### src/rtl/seg_scan_ctrl.sv
// ============================================================================
// Module      : seg_scan_ctrl
// Description : Time-multiplexed scan controller for an N-digit common-cathode
//               7-segment display bank. A shadow copy of the BCD value is
//               scanned one digit per slot. Each slot is a blanking gap
//               followed by a show phase. The shadow copy is refreshed only at
//               frame boundaries, so a frame never shows a mix of old and new
//               data.
// Options     : `define SEG_LEAD_ZERO_BLANK_EN to suppress leading zeros.
// Revision    : 1.0 - initial release
// ============================================================================
`default_nettype none

module seg_scan_ctrl #(
    parameter int DIGITS = 8,     // digit positions scanned (1..8)
    parameter int DIV    = 1000,  // clk cycles per digit slot, blank + show
    parameter int BLANK  = 16     // clk cycles per slot with all cathodes off
) (
    input  logic                  clk,
    input  logic                  rst_n,
    input  logic [4*DIGITS-1:0]   bcd_in,
    input  logic [DIGITS-1:0]     dp_in,
    input  logic [DIGITS-1:0]     digit_en,
    input  logic                  load,
    output logic                  load_ack,
    output logic [7:0]            SEG,
    output logic [DIGITS-1:0]     CAT,
    output logic                  frame_done
);

    // ------------------------------------------------------------------------
    // Derived constants
    // ------------------------------------------------------------------------
    localparam int c_SHOW_LEN = DIV - BLANK;
    // The slot counter never exceeds DIV-1, so DIV+1 values are always enough.
    localparam int c_CW       = $clog2(DIV + 1);
    localparam int c_IW       = (DIGITS > 1) ? $clog2(DIGITS) : 1;

    localparam logic [c_CW-1:0] c_BLANK_LAST = c_CW'(BLANK - 1);
    localparam logic [c_CW-1:0] c_SHOW_LAST  = c_CW'(c_SHOW_LEN - 1);
    localparam logic [c_CW-1:0] c_CNT_ONE    = c_CW'(1);
    localparam logic [c_IW-1:0] c_IDX_LAST   = c_IW'(DIGITS - 1);
    localparam logic [c_IW-1:0] c_IDX_ONE    = c_IW'(1);

    // Scan state encoding
    localparam logic [0:0] c_ST_BLANK = 1'b0;
    localparam logic [0:0] c_ST_SHOW  = 1'b1;

    // ------------------------------------------------------------------------
    // BCD to 7-segment decode, segment order {g,f,e,d,c,b,a}
    // Codes 10..15 light no segments.
    // ------------------------------------------------------------------------
    function automatic logic [6:0] f_decode(input logic [3:0] i_d);
        logic [6:0] v_seg;
        case (i_d)
            4'd0:    v_seg = 7'h3F;
            4'd1:    v_seg = 7'h06;
            4'd2:    v_seg = 7'h5B;
            4'd3:    v_seg = 7'h4F;
            4'd4:    v_seg = 7'h66;
            4'd5:    v_seg = 7'h6D;
            4'd6:    v_seg = 7'h7D;
            4'd7:    v_seg = 7'h07;
            4'd8:    v_seg = 7'h7F;
            4'd9:    v_seg = 7'h6F;
            default: v_seg = 7'h00;
        endcase
        return v_seg;
    endfunction

    // ------------------------------------------------------------------------
    // Registers
    // ------------------------------------------------------------------------
    logic [0:0]            r_state;
    logic [c_CW-1:0]       r_cnt;
    logic [c_IW-1:0]       r_idx;

    logic [4*DIGITS-1:0]   r_bcd;
    logic [DIGITS-1:0]     r_dp;
    logic [DIGITS-1:0]     r_en;

    logic [7:0]            r_seg;
    logic [DIGITS-1:0]     r_cat;
    logic                  r_load_ack;
    logic                  r_frame_done;

    // ------------------------------------------------------------------------
    // Combinational helpers
    // ------------------------------------------------------------------------
    logic                  w_blank_end;
    logic                  w_show_end;
    logic                  w_frame_end;

    logic [3:0]            w_nib;
    logic                  w_dp;
    logic                  w_en;
    logic                  w_lz;
    logic [DIGITS-1:0]     w_lz_mask;
    logic [DIGITS-1:0]     w_cat_sel;

    logic [7:0]            w_show_seg;
    logic [DIGITS-1:0]     w_show_cat;

    // Slot phase boundaries. The frame ends on the last show cycle of the top digit.
    always_comb begin
        w_blank_end = (r_state == c_ST_BLANK) && (r_cnt == c_BLANK_LAST);
        w_show_end  = (r_state == c_ST_SHOW)  && (r_cnt == c_SHOW_LAST);
        w_frame_end = w_show_end && (r_idx == c_IDX_LAST);
    end

    // Select the shadow nibble, dp and enable for the current digit, and build its one-hot-low cathode pattern.
    always_comb begin
        w_nib     = 4'h0;
        w_dp      = 1'b0;
        w_en      = 1'b0;
        w_lz      = 1'b0;
        w_cat_sel = '1;
        for (int i = 0; i < DIGITS; i++) begin
            if (r_idx == c_IW'(i)) begin
                w_nib        = r_bcd[4*i +: 4];
                w_dp         = r_dp[i];
                w_en         = r_en[i];
                w_lz         = w_lz_mask[i];
                w_cat_sel[i] = 1'b0;
            end
        end
    end

`ifdef SEG_LEAD_ZERO_BLANK_EN
    // Walk down from the top digit. Enabled zero digits stay suppressed until the first enabled nonzero digit.
    always_comb begin
        logic v_run;
        w_lz_mask = '0;
        v_run     = 1'b1;
        for (int i = DIGITS - 1; i >= 1; i--) begin
            if (r_en[i] && (r_bcd[4*i +: 4] != 4'h0)) begin
                v_run = 1'b0;
            end
            // Disabled digits are dark anyway. Only enabled digits can end the run.
            w_lz_mask[i] = v_run && (r_bcd[4*i +: 4] == 4'h0);
        end
    end
`else
    // Leading zeros are displayed like any other digit.
    always_comb begin
        w_lz_mask = '0;
    end
`endif

    // Segment and cathode values for the show phase of the current digit. A disabled digit stays fully dark.
    always_comb begin
        if (w_en) begin
            w_show_seg = {w_dp, (w_lz ? 7'h00 : f_decode(w_nib))};
            w_show_cat = w_cat_sel;
        end else begin
            w_show_seg = 8'h00;
            w_show_cat = '1;
        end
    end

    // ------------------------------------------------------------------------
    // Sequential logic
    // ------------------------------------------------------------------------

    // Scan FSM: alternates BLANK and SHOW, counting cycles in each and advancing the digit index after SHOW.
    always_ff @(posedge clk or negedge rst_n) begin
        if (!rst_n) begin
            r_state <= c_ST_BLANK;
            r_cnt   <= '0;
            r_idx   <= '0;
        end else if (w_blank_end) begin
            r_state <= c_ST_SHOW;
            r_cnt   <= '0;
        end else if (w_show_end) begin
            r_state <= c_ST_BLANK;
            r_cnt   <= '0;
            r_idx   <= (r_idx == c_IDX_LAST) ? '0 : (r_idx + c_IDX_ONE);
        end else begin
            r_cnt   <= r_cnt + c_CNT_ONE;
        end
    end

    // Registered pin drive. Values change on the edge that enters a state, so each slot lasts exactly DIV cycles.
    always_ff @(posedge clk or negedge rst_n) begin
        if (!rst_n) begin
            r_seg <= 8'h00;
            r_cat <= '1;
        end else if (w_blank_end) begin
            r_seg <= w_show_seg;
            r_cat <= w_show_cat;
        end else if (w_show_end) begin
            r_seg <= 8'h00;
            r_cat <= '1;
        end
    end

    // Shadow capture and handshake. A pending load is captured only at a frame boundary; frame_done and load_ack pulse together.
    always_ff @(posedge clk or negedge rst_n) begin
        if (!rst_n) begin
            r_bcd        <= '0;
            r_dp         <= '0;
            r_en         <= '0;
            r_load_ack   <= 1'b0;
            r_frame_done <= 1'b0;
        end else begin
            r_load_ack   <= 1'b0;
            r_frame_done <= w_frame_end;
            if (w_frame_end && load) begin
                r_bcd      <= bcd_in;
                r_dp       <= dp_in;
                r_en       <= digit_en;
                r_load_ack <= 1'b1;
            end
        end
    end

    // ------------------------------------------------------------------------
    // Outputs
    // ------------------------------------------------------------------------
    assign SEG        = r_seg;
    assign CAT        = r_cat;
    assign load_ack   = r_load_ack;
    assign frame_done = r_frame_done;

endmodule

`default_nettype wire

### config.mk
export PLATFORM = asap7
export DESIGN_NAME = seg_scan_ctrl
export DESIGN_NICKNAME = d
export VERILOG_FILES = /design/src/rtl/seg_scan_ctrl.sv
export SDC_FILE = /design/constraint.sdc
export NUM_CORES = 1
export LEC_CHECK = 0
export ABC_CLOCK_PERIOD_IN_PS = 1300
export BUFFER_PORTS_ARGS = -buffer_cell BUFx3_ASAP7_75t_R
export CAP_MARGIN = 20
export CORE_MARGIN = 1.5
export CORE_UTILIZATION = 62
export CORNER = WC
export DETAILED_ROUTE_END_ITERATION = 6
export PLACE_DENSITY = 0.95
export SLEW_MARGIN = 40
export SYNTH_ARGS = -nofsm -noshare
export SYNTH_HDL_FRONTEND = slang
export SYNTH_SLANG_ARGS = --single-unit
### constraint.sdc
# times in ps, capacitances in fF
create_clock -name clk -period 1300 [get_ports clk]
set_input_delay 65 -clock clk [delete_from_list [all_inputs] [get_ports clk]]
set_output_delay 65 -clock clk [all_outputs]
set_load 3 [all_outputs]
[After elaboration in Yosys (flattened, before gate mapping)]
Memory sizes are Yosys's and may differ from the RTL's.
Index checks and enable logic that the tools add are counted.
Storage, ports and cells
  word-level logic and storage cells: 75
  memories kept: 1
  bits in latches: 0
  input port bits: 51
  register bits: 80
  bits in read-only memories: 112
  output and inout port bits: 18
  memory bits (writable): 0
Cells by class
  mux-type cells: 44
  magnitude comparators: 0
  equality and inequality tests: 9
  $add $sub $neg: 2
  shifts and indexed selects: 0
  div/mod/pow operators: 0
  multipliers: 0
  reduce and logical (&&, ||, !) cells: 7
  bitwise gates (word level): 2
Memories
  (name not given): words 16, bits a word 7, read ports 1, clocked after Yosys merged registers in 0, wr ports 0, RTL line 55  | case (i_d)
Operators with widths (count)
  8-bit two-way mux: 6
  4-bit two-way mux: 8
  1-bit two-way mux: 27
  10-bit two-way mux: 2
  3-bit equality test (second input constant): 4
  10-bit by 1-bit adder with 10-bit output (second input constant): 1
  10-bit equality test (second input constant): 1
  10-bit by 4-bit equality test with 1-bit output (second input constant): 1
  3-bit by 2-bit equality test with 1-bit output (second input constant): 2
  1-bit logical AND: 4
  3-bit by 1-bit adder with 3-bit output (second input constant): 1
  3-bit by 1-bit equality test with 1-bit output (second input constant): 1
  3-bit logical NOT: 1
  3-bit two-way mux: 1
  1-bit NOT: 2
  2-bit AND reduction: 1
  2-bit nonzero test: 1

[Longest topological paths before layout]
Gate-level depths: netlist of the first run.
An unclocked memory read counts as a cell.
  word-level depth: 12
  gate-level depth with buffers: 11
  gate-level depth less buffers: 7

[Worst setup path before layout of the first run]
No wires, ideal clock.
  path kind: register -> register
  start: register r_cnt[0]
  end: register r_seg[4], in the netlist SEG[4]
  slack: 804.2 ps
  path buffers: 1
  period minus slack after synthesis: 495.8 ps
  stages on the path, launching flop included: 9
  setup time: 33.3 ps
  required time: 1266.7 ps
  arrival time: 462.5 ps
  cell sequence: DFFASRHQNx1 > OR3x1 > OR2x2 > NOR2x1 > AND5x1 > NOR2x1 > NOR2x1 > AO32x1 > BUFx2
Between the ends
  word-level cells in the longest chain between the ends: 3
  elaborated cells between the ends (all ways): 6
  those cells by class: eq/ne (2); mux (1); reduce/logical (3)
Ends and longest elaborated chain
  start, declared: RTL line 75  | logic [c_CW-1:0] r_cnt;
  start signal, assigned: RTL line 179  | r_cnt <= r_cnt + c_CNT_ONE;
  10-bit by 4-bit equality test with 1-bit output or 10-bit equality test (tied branches): RTL line 106, 107
  1-bit logical AND (on tied branches): RTL line 106, 107
  8-bit two-way mux or 2-bit nonzero test (tied branches)
  end signal, assigned: RTL line 189  | r_seg <= w_show_seg;
  end, declared: RTL line 82  | logic [7:0] r_seg;
Parallel ways exist; a longest one is shown, timed or not.
A chain may end at the register's enable or synchronous reset.

[Worst setup path after layout of the first run]
  start: register r_cnt[5]
  end: register r_bcd[25]
Between the ends
  word-level cells in the longest chain between the ends: 4
Ends and longest elaborated chain
  10-bit equality test: RTL line 107  | w_show_end = (r_state == c_ST_SHOW) && (r_cnt == c_SHOW_LAST);
  1-bit logical AND: RTL line 107
  1-bit logical AND: RTL line 108  | w_frame_end = w_show_end && (r_idx == c_IDX_LAST);
  named net w_frame_end: RTL line 92  | logic w_frame_end;
  1-bit logical AND: RTL line 208  | if (w_frame_end && load) begin
  end signal, assigned: RTL line 209  | r_bcd <= bcd_in;
  end, declared: RTL line 78  | logic [4*DIGITS-1:0] r_bcd;
The timed path passes the listed nets, and every way through them passes these cells.

==> reports/metrics.yaml, run 1 <==
outcome:
  outcome: "finished, final reports clean"
detailed_routing:
  avgViaCountPerCell: 6.75
  wl_m3_um: 665
  drc: 0
  firstDrtPassIters: 4
  totalWireLength_um: 1260
  first_iter_violations: 126
  m4_length_um: 174
  wl_m2_um: 384
  ant_nets: 0
  avgRoutedWirePerCell_um: 1.91
  vias: 4454
placement:
  dp_hpwl_um: 827
  io_buffers: 68
  gp_congestion: 0.564
sta:
  fmax_mhz: 1440
  period_share_pct: 53.3
  fin_skew_ps: 11.0
  slew_headroom_pct: 48.9
  setup_viol: 0
  hold_viol_final: 0
  maxSlewViolCount: 0
  rsz0062_at_grt: "false"
  tightest_slew_ps: 163
  tns_ps: 0
  min_period_ps: 693
yosys:
  yosys.area.top_type: "DFFASRHQNx1"
  async_flop_share_pct: 100
  synth_cell_types: 38
  ys_top_cells_by_area: "DFFASRHQNx1 (51%), NAND2x1 (7.5%), OA21x2 (7.1%), AO21x1 (3.8%), AND2x2 (3.3%)"
  synth_area_um2: 59.1
  ys_seq_area_share_pct: 51.3
  yosys_warnings: 1
  synthCells: 390
  synth_top_area_share_pct: 51.3
  ys_ff_latch: 80
  ys.flop_type: "DFFASRHQNx1"
  syn_area_per_cell_um2: 0.152
setup_path:
  startpoint_type: "flop"
  cpPeakStageDelay_ps: 119
  slowest_stage: "DFFASRHQNx1"
  cp_cell_sequence: "INVx1 -> OR4x1 -> OR3x1 -> NOR2x2 -> NAND2x1 -> BUFx5 -> BUFx16f -> INVx1 -> AO21x1"
  required_ps: 1370
  cp-end-kind: "flop"
  cp_common_cell: "INVx1"
  worstSetupPathType: "flop to flop"
  worst-path-max-fanout: 31
  worstPathArrival_ps: 763
cells_and_area:
  final_cell_mix: "DFFASRHQNx1 (80), TIEHIx1 (80), BUFx3 (69)"
  nets: 636
  layout.filler_cells: 359
  antenna_cells: 0
  utilization_pct: 81.7
  drive_above_1_share_pct: 40.2
  area_delta_synth_final_pct: 27.0
die:
  dieArea_um2: 163
  rows: 35
  core_um2: 91.9
  start_util_pct: 64.3
  ios: 69
  chipHeight_um: 12.8
  die_x_um: 12.8
clock_tree:
  clockBufferDepth: 2
  clkSlewWorstSetupHoldPaths_ps: 63
  cts_buffers: 9
  cts_tree: "done"
  cts_max_level: 3
  cts_root_buf: "BUFx2"
  numClockSinks: 80
  clkLatencyLatePin_ps: 100
grt:
  grt_max_degree: 75
  grt_pass1_vias: 4041
  grt_overflow_total: 0
  grt_pass1_wl_um: 1990
  grt.total_usage_pct: 9.30
power_and_ir_drop:
  irDropWorstVdd_v: 0.000422
  power.leakage_nw: 907
  power_density_nw_per_um2: 1100
  p_total_mw: 0.0822
flow_run:
  cap_violations: 0
hold_path:
  hp-class: "input port to async pin"
where the power goes:
group / internal [mW] / switching, mW / total, mW / leakage, nW
clock network: 0.0127 / 0.0196 / 0.0324 / 23.5
logic: 0.00430 / 0.00373 / 0.00871 / 680
registers: 0.0409 / 0 / 0.0411 / 204
kinds of logic (layout without fill, tap and decap cells):
kind of cell / after synthesis / after routing / synth area share, %
DFF: 80 / 80 / 51.3
buffers and inverters: 69 / 190 / 7.57
xor gates and xnor gates: 8 / 8 / 2.20
AOI/OAI and AO/OA: 108 / 108 / 19.8
and+or+nand+nor: 124 / 124 / 19.0
other: 1 / 80 / 0.0740
worst max-delay path: cells and delay by family (launching register included):
kind | cells | cell delay (ps)
buffers and inverters | 4 | 256
and+or+nand+nor | 4 | 221
DFF | 1 | 119
AOI/OAI and AO/OA | 1 | 54
final timing paths:
| check | depth (start not counted) | endpoint | start | slack (ps) |
|---|---|---|---|---|
| setup / recovery | 9 | r_bcd[25] | r_cnt[5] | 607 |
| hold / removal | 4 | CAT[4] | rst_n | 8 |
| setup reg to reg | 9 | r_bcd[25] | r_cnt[5] | 607 |
| hold reg to reg | 1 | SEG[7] | SEG[7] | 84 |
| max in group asynchronous | 6 | r_bcd[19] | rst_n | 1160 |
| min in group clk | 3 | r_bcd[10] | bcd_in[10] | 10 |
stage by stage:
| stage | hold WS (ps) | cell area (um^2) | setup slack, ps | instances |
|---|---|---|---|---|
| after floorplan | 22.2 | 62.6 | 804 | 469 |
| after global placement | 83.9 | 68.5 | 631 | 587 |
| after detailed placement | 73.1 | 68.8 | 614 | 589 |
| after CTS | 9.24 | 74.1 | 601 | 656 |
| after global routing | 2.48 | 75.0 | 591 | 660 |
| final | 7.96 | 75.0 | 607 | 660 |
cell usage after synthesis (2+ instances only):
| master | count |
|---|---|
| AO22x1 | 3 |
| AND3x1 | 7 |
| AND2x2 | 22 |
| OA211x2 | 8 |
| OR4x1 | 4 |
| OAI22x1 | 5 |
| OAI21x1 | 6 |
| BUFx6f | 3 |
| OR3x1 | 21 |
| OR2x2 | 4 |
| NAND2x1 | 51 |
| DFFASRHQNx1 | 80 |
| AO221x1 | 2 |
| BUFx3 | 7 |
| BUFx2 | 10 |
| OA22x2 | 4 |
| AND4x1 | 4 |
| AO32x1 | 7 |
| OA21x2 | 41 |
| XOR2x2 | 3 |
| AO21x1 | 26 |
| BUFx4f | 4 |
| INVx1 | 42 |
| XNOR2x2 | 4 |
| AOI21x1 | 4 |
| NOR2x1 | 6 |
layer usage:
layer  global-route usage (%)  share of wire [%]  vias up
M7                          0                  0        -
M5                       2.34                2.9        0
M6                          0                  0        0
M3                       19.7                 53      419
M1                          -                  -     1612
M4                       2.97                 14       50
M2                       20.3                 30     2373
registers in the layout, indices dropped and copies added (netlist names):
signal / count
r_bcd: 32
r_cnt: 10
CAT: 8
SEG: 8
r_dp: 8
r_en: 8
r_idx: 3
frame_done: 1
load_ack: 1
r_state: 1
cell type report:
class / instances / area, um^2 / share of cell area, %
timing repair buffer: 130 / 11.5 / 15.3
tie: 80 / 3.50 / 4.66
clock buffer: 13 / 1.21 / 1.61
tap: 70 / 2.04 / 2.72
sequential: 80 / 30.3 / 40.4
multi-input combinational: 240 / 24.3 / 32.3
clock inverter: 3 / 0.277 / 0.369
inverter: 44 / 1.97 / 2.62
timing repair:
item / in CTS / in global routing
endpoints found under the hold margin: 62 / 0
setup buffers: 0 / 0
gates resized for setup: 0 / 0
hold buffers: 51 / 0
Note: power is estimated with default switching activity, not from simulation.
==> inputs of run 2 (changes only) <==
ABC_AREA = 1   (was unset)
ABC_CLOCK_PERIOD_IN_PS = 591   (was 1300)
CORE_UTILIZATION = 53   (was 62)
PLACE_DENSITY = 0.87   (was 0.95)
clock period = 591 ps   (was 1300 ps; I/O delays follow)
==> reports/metrics.yaml, run 2 <==
clock_tree:
  postCtsSetupBuffers: 0
  clockBufferDepth: 2
  clkLatencyLatePin_ps: 96
  cts_buffers: 9
  numClockSinks: 80
  cts_tree: "done"
  cts_max_level: 3
  cts_root_buf: "BUFx4"
  clkSlewWorstSetupHoldPaths_ps: 38
sta:
  slew_headroom_pct: 43.7
  hold_viol_final: 0
  rsz0062_at_grt: "false"
  maxSlewViolCount: 0
  fin_skew_ps: 6.73
  tightest_slew_ps: 180
  fin_ws_ps: 34.0
  setup_viol: 0
  fmax_mhz: 1800
  period_share_pct: 94.2
  min_period_ps: 557
  tns_ps: 0
grt:
  grt_max_degree: 50
  grt.total_usage_pct: 8.90
  grt_pass1_wl_um: 2460
  grt_pass1_vias: 5250
  grt_overflow_total: 0
power_and_ir_drop:
  irDropWorstVdd_v: 0.00103
  power.leakage_nw: 944
  p_total_mw: 0.220
  power_density_nw_per_um2: 2380
cells_and_area:
  final_common_cell: "INVx1"
  area_delta_synth_final_pct: 29.3
  reg_top3: "r_bcd x32, r_cnt x10"
  nets: 842
  antenna_cells: 0
  final_cell_mix: "INVx1 (137), OAI21x1 (111), BUFx2 (109)"
  utilization_pct: 70.6
  regArea_um2: 30.3
  drive_above_1_share_pct: 30.3
  multi_input_area_um2: 32.3
  instances_no_fill: 880
  top_register: "r_bcd"
  largest_reg_flops: 32
  layout.filler_cells: 564
die:
  ios: 69
  core_um2: 131
  rows: 42
  start_util_pct: 54.6
  chipHeight_um: 14.6
  die_x_um: 14.6
  dieArea_um2: 214
placement:
  placed_cells: 754
  dp_hpwl_um: 1080
  gp_congestion: 0.585
  io_buffers: 68
  place_ws_ps: 46.8
yosys:
  synthTopCellsByCount: "INVx1 (138), OAI21x1 (111), DFFASRHQNx1 (80), NAND2x1 (41), NOR2x1 (30)"
  syn_area_per_cell_um2: 0.134
  ys.flop_type: "DFFASRHQNx1"
  synthCells: 535
  async_flop_share_pct: 100
  yosys.area.top_type: "DFFASRHQNx1"
  ys_ff_latch: 80
  yosys_warnings: 1
  ys_seq_area_share_pct: 42.4
  synth_cell_types: 31
  yosysMostFrequentCell: "INVx1"
  synth_top_area_share_pct: 42.4
  ys_top_cells_by_area: "DFFASRHQNx1 (42%), OAI21x1 (18%), INVx1 (8.4%), NAND2x1 (5.0%), NOR2x1 (3.7%)"
  synth_area_um2: 71.6
outcome:
  outcome: "finished, final reports clean"
detailed_routing:
  firstDrtPassIters: 3
  vias: 5394
  avgViaCountPerCell: 6.13
  drc: 0
  totalWireLength_um: 1480
  ant_nets: 0
  first_iter_violations: 105
  avgRoutedWirePerCell_um: 1.68
setup_path:
  cp-end-kind: "flop"
  worstPathArrival_ps: 616
  cpPeakStageDelay_ps: 158
  required_ps: 650
  rrSetupSlack_ps: 34
  slowest_stage: "DFFASRHQNx1"
  worstSetupPathType: "flop to flop"
  cp_cell_sequence: "NOR2x2 -> NAND2x2 -> INVx2 -> NAND2x1 -> AND3x1 -> NAND2x1 -> AOI21x1 -> INVx2 -> AOI22x1"
  path_delay_family: "simple AND/OR/NAND/NOR gates"
  cp_num_buf_inv: 2
  worst-path-max-fanout: 7
  startpoint_type: "flop"
hold_path:
  hp-class: "input port to flop"
flow_run:
  cap_violations: 0
run 2: cell count changes after synthesis, sizes merged, moves of 8 or more:
| cell | previous run | this run |
|---|---|---|
| AO21 | 26 | 14 |
| INV | 44 | 148 |
| NOR2 | 7 | 41 |
| AOI22 | 0 | 11 |
| NAND3 | 0 | 9 |
| OAI21 | 6 | 111 |
| OA21 | 41 | 2 |
| OR3 | 21 | 2 |
| NOR3 | 1 | 9 |
| AND2 | 22 | 5 |
| OA211 | 8 | 0 |
run 2: layout make-up:
class	count	area share (%)
inverters	148	7.30
repair buffers	186	16.7
well taps	84	2.65
clock buffers	12	1.48
flip-flops and latches	80	32.8
clock inverters	4	0.347
multi-input cells	286	34.9
tie cells	80	3.78
run 2: path summary, 6_finish.rpt:
check,startpoint,cells after the start,endpoint
worst max-delay path,r_idx[1],9,CAT[2]
worst min-delay path,bcd_in[12],5,r_bcd[12]
worst max register to register,r_idx[1],9,CAT[2]
worst min register to register,r_cnt[0],0,r_cnt[0]
max in group asynchronous,rst_n,8,r_bcd[15]
min in group asynchronous,rst_n,5,CAT[6]
run 2: kinds of logic (layout without fill, tap and decap cells):
group                     Yosys count  count (layout)  synth area share (%)
AOI/OAI and AO/OA                 155             155                  25.5
other                               1              80                0.0611
DFF                                80              80                  42.4
buffers and inverters             168             350                  12.4
and+or+nand+nor                   127             127                  18.7
xor gates and xnor gates            4               4                 0.896
run 2: layer usage:
metal,share of wire [%],vias up,GRT usage [%],routed length (um)
M1,-,2087,-,-
M2,33,2897,18.6,483
M3,53,359,19.4,788
M4,11,51,2.69,159
M5,3.4,0,2.56,50
M6,0,0,0,0
M7,0,-,0,0
run 2: through the flow:
stage | instance area, um^2 | hold slack, ps
2_1_floorplan | 75.0 | -13.3
3_3_place_gp | 82.0 | 58.5
3_5_place_dp | 82.0 | 59.5
4_1_cts | 91.2 | 1.32
5_1_grt | 92.5 | 0.631
6_report | 92.5 | 3.98
run 2: repair_timing:
action,4_1_cts,5_1_grt
resized for setup,0,0
endpoints found under the hold margin,92,4
hold buffers,102,4
run 2: power by group:
group	switching, mW	internal [mW]	leakage, nW
combinational	0.0250	0.0216	739
sequential	0.00250	0.0911	177
clock	0.0435	0.0351	28.3
run 2: worst reg2reg max path: cells and delay by family, from the launching register on:
kind | cells | stage delay, ps
and+or+nand+nor | 5 | 210
DFF | 1 | 158
AOI/OAI and AO/OA | 2 | 77
buffers and inverters | 2 | 77
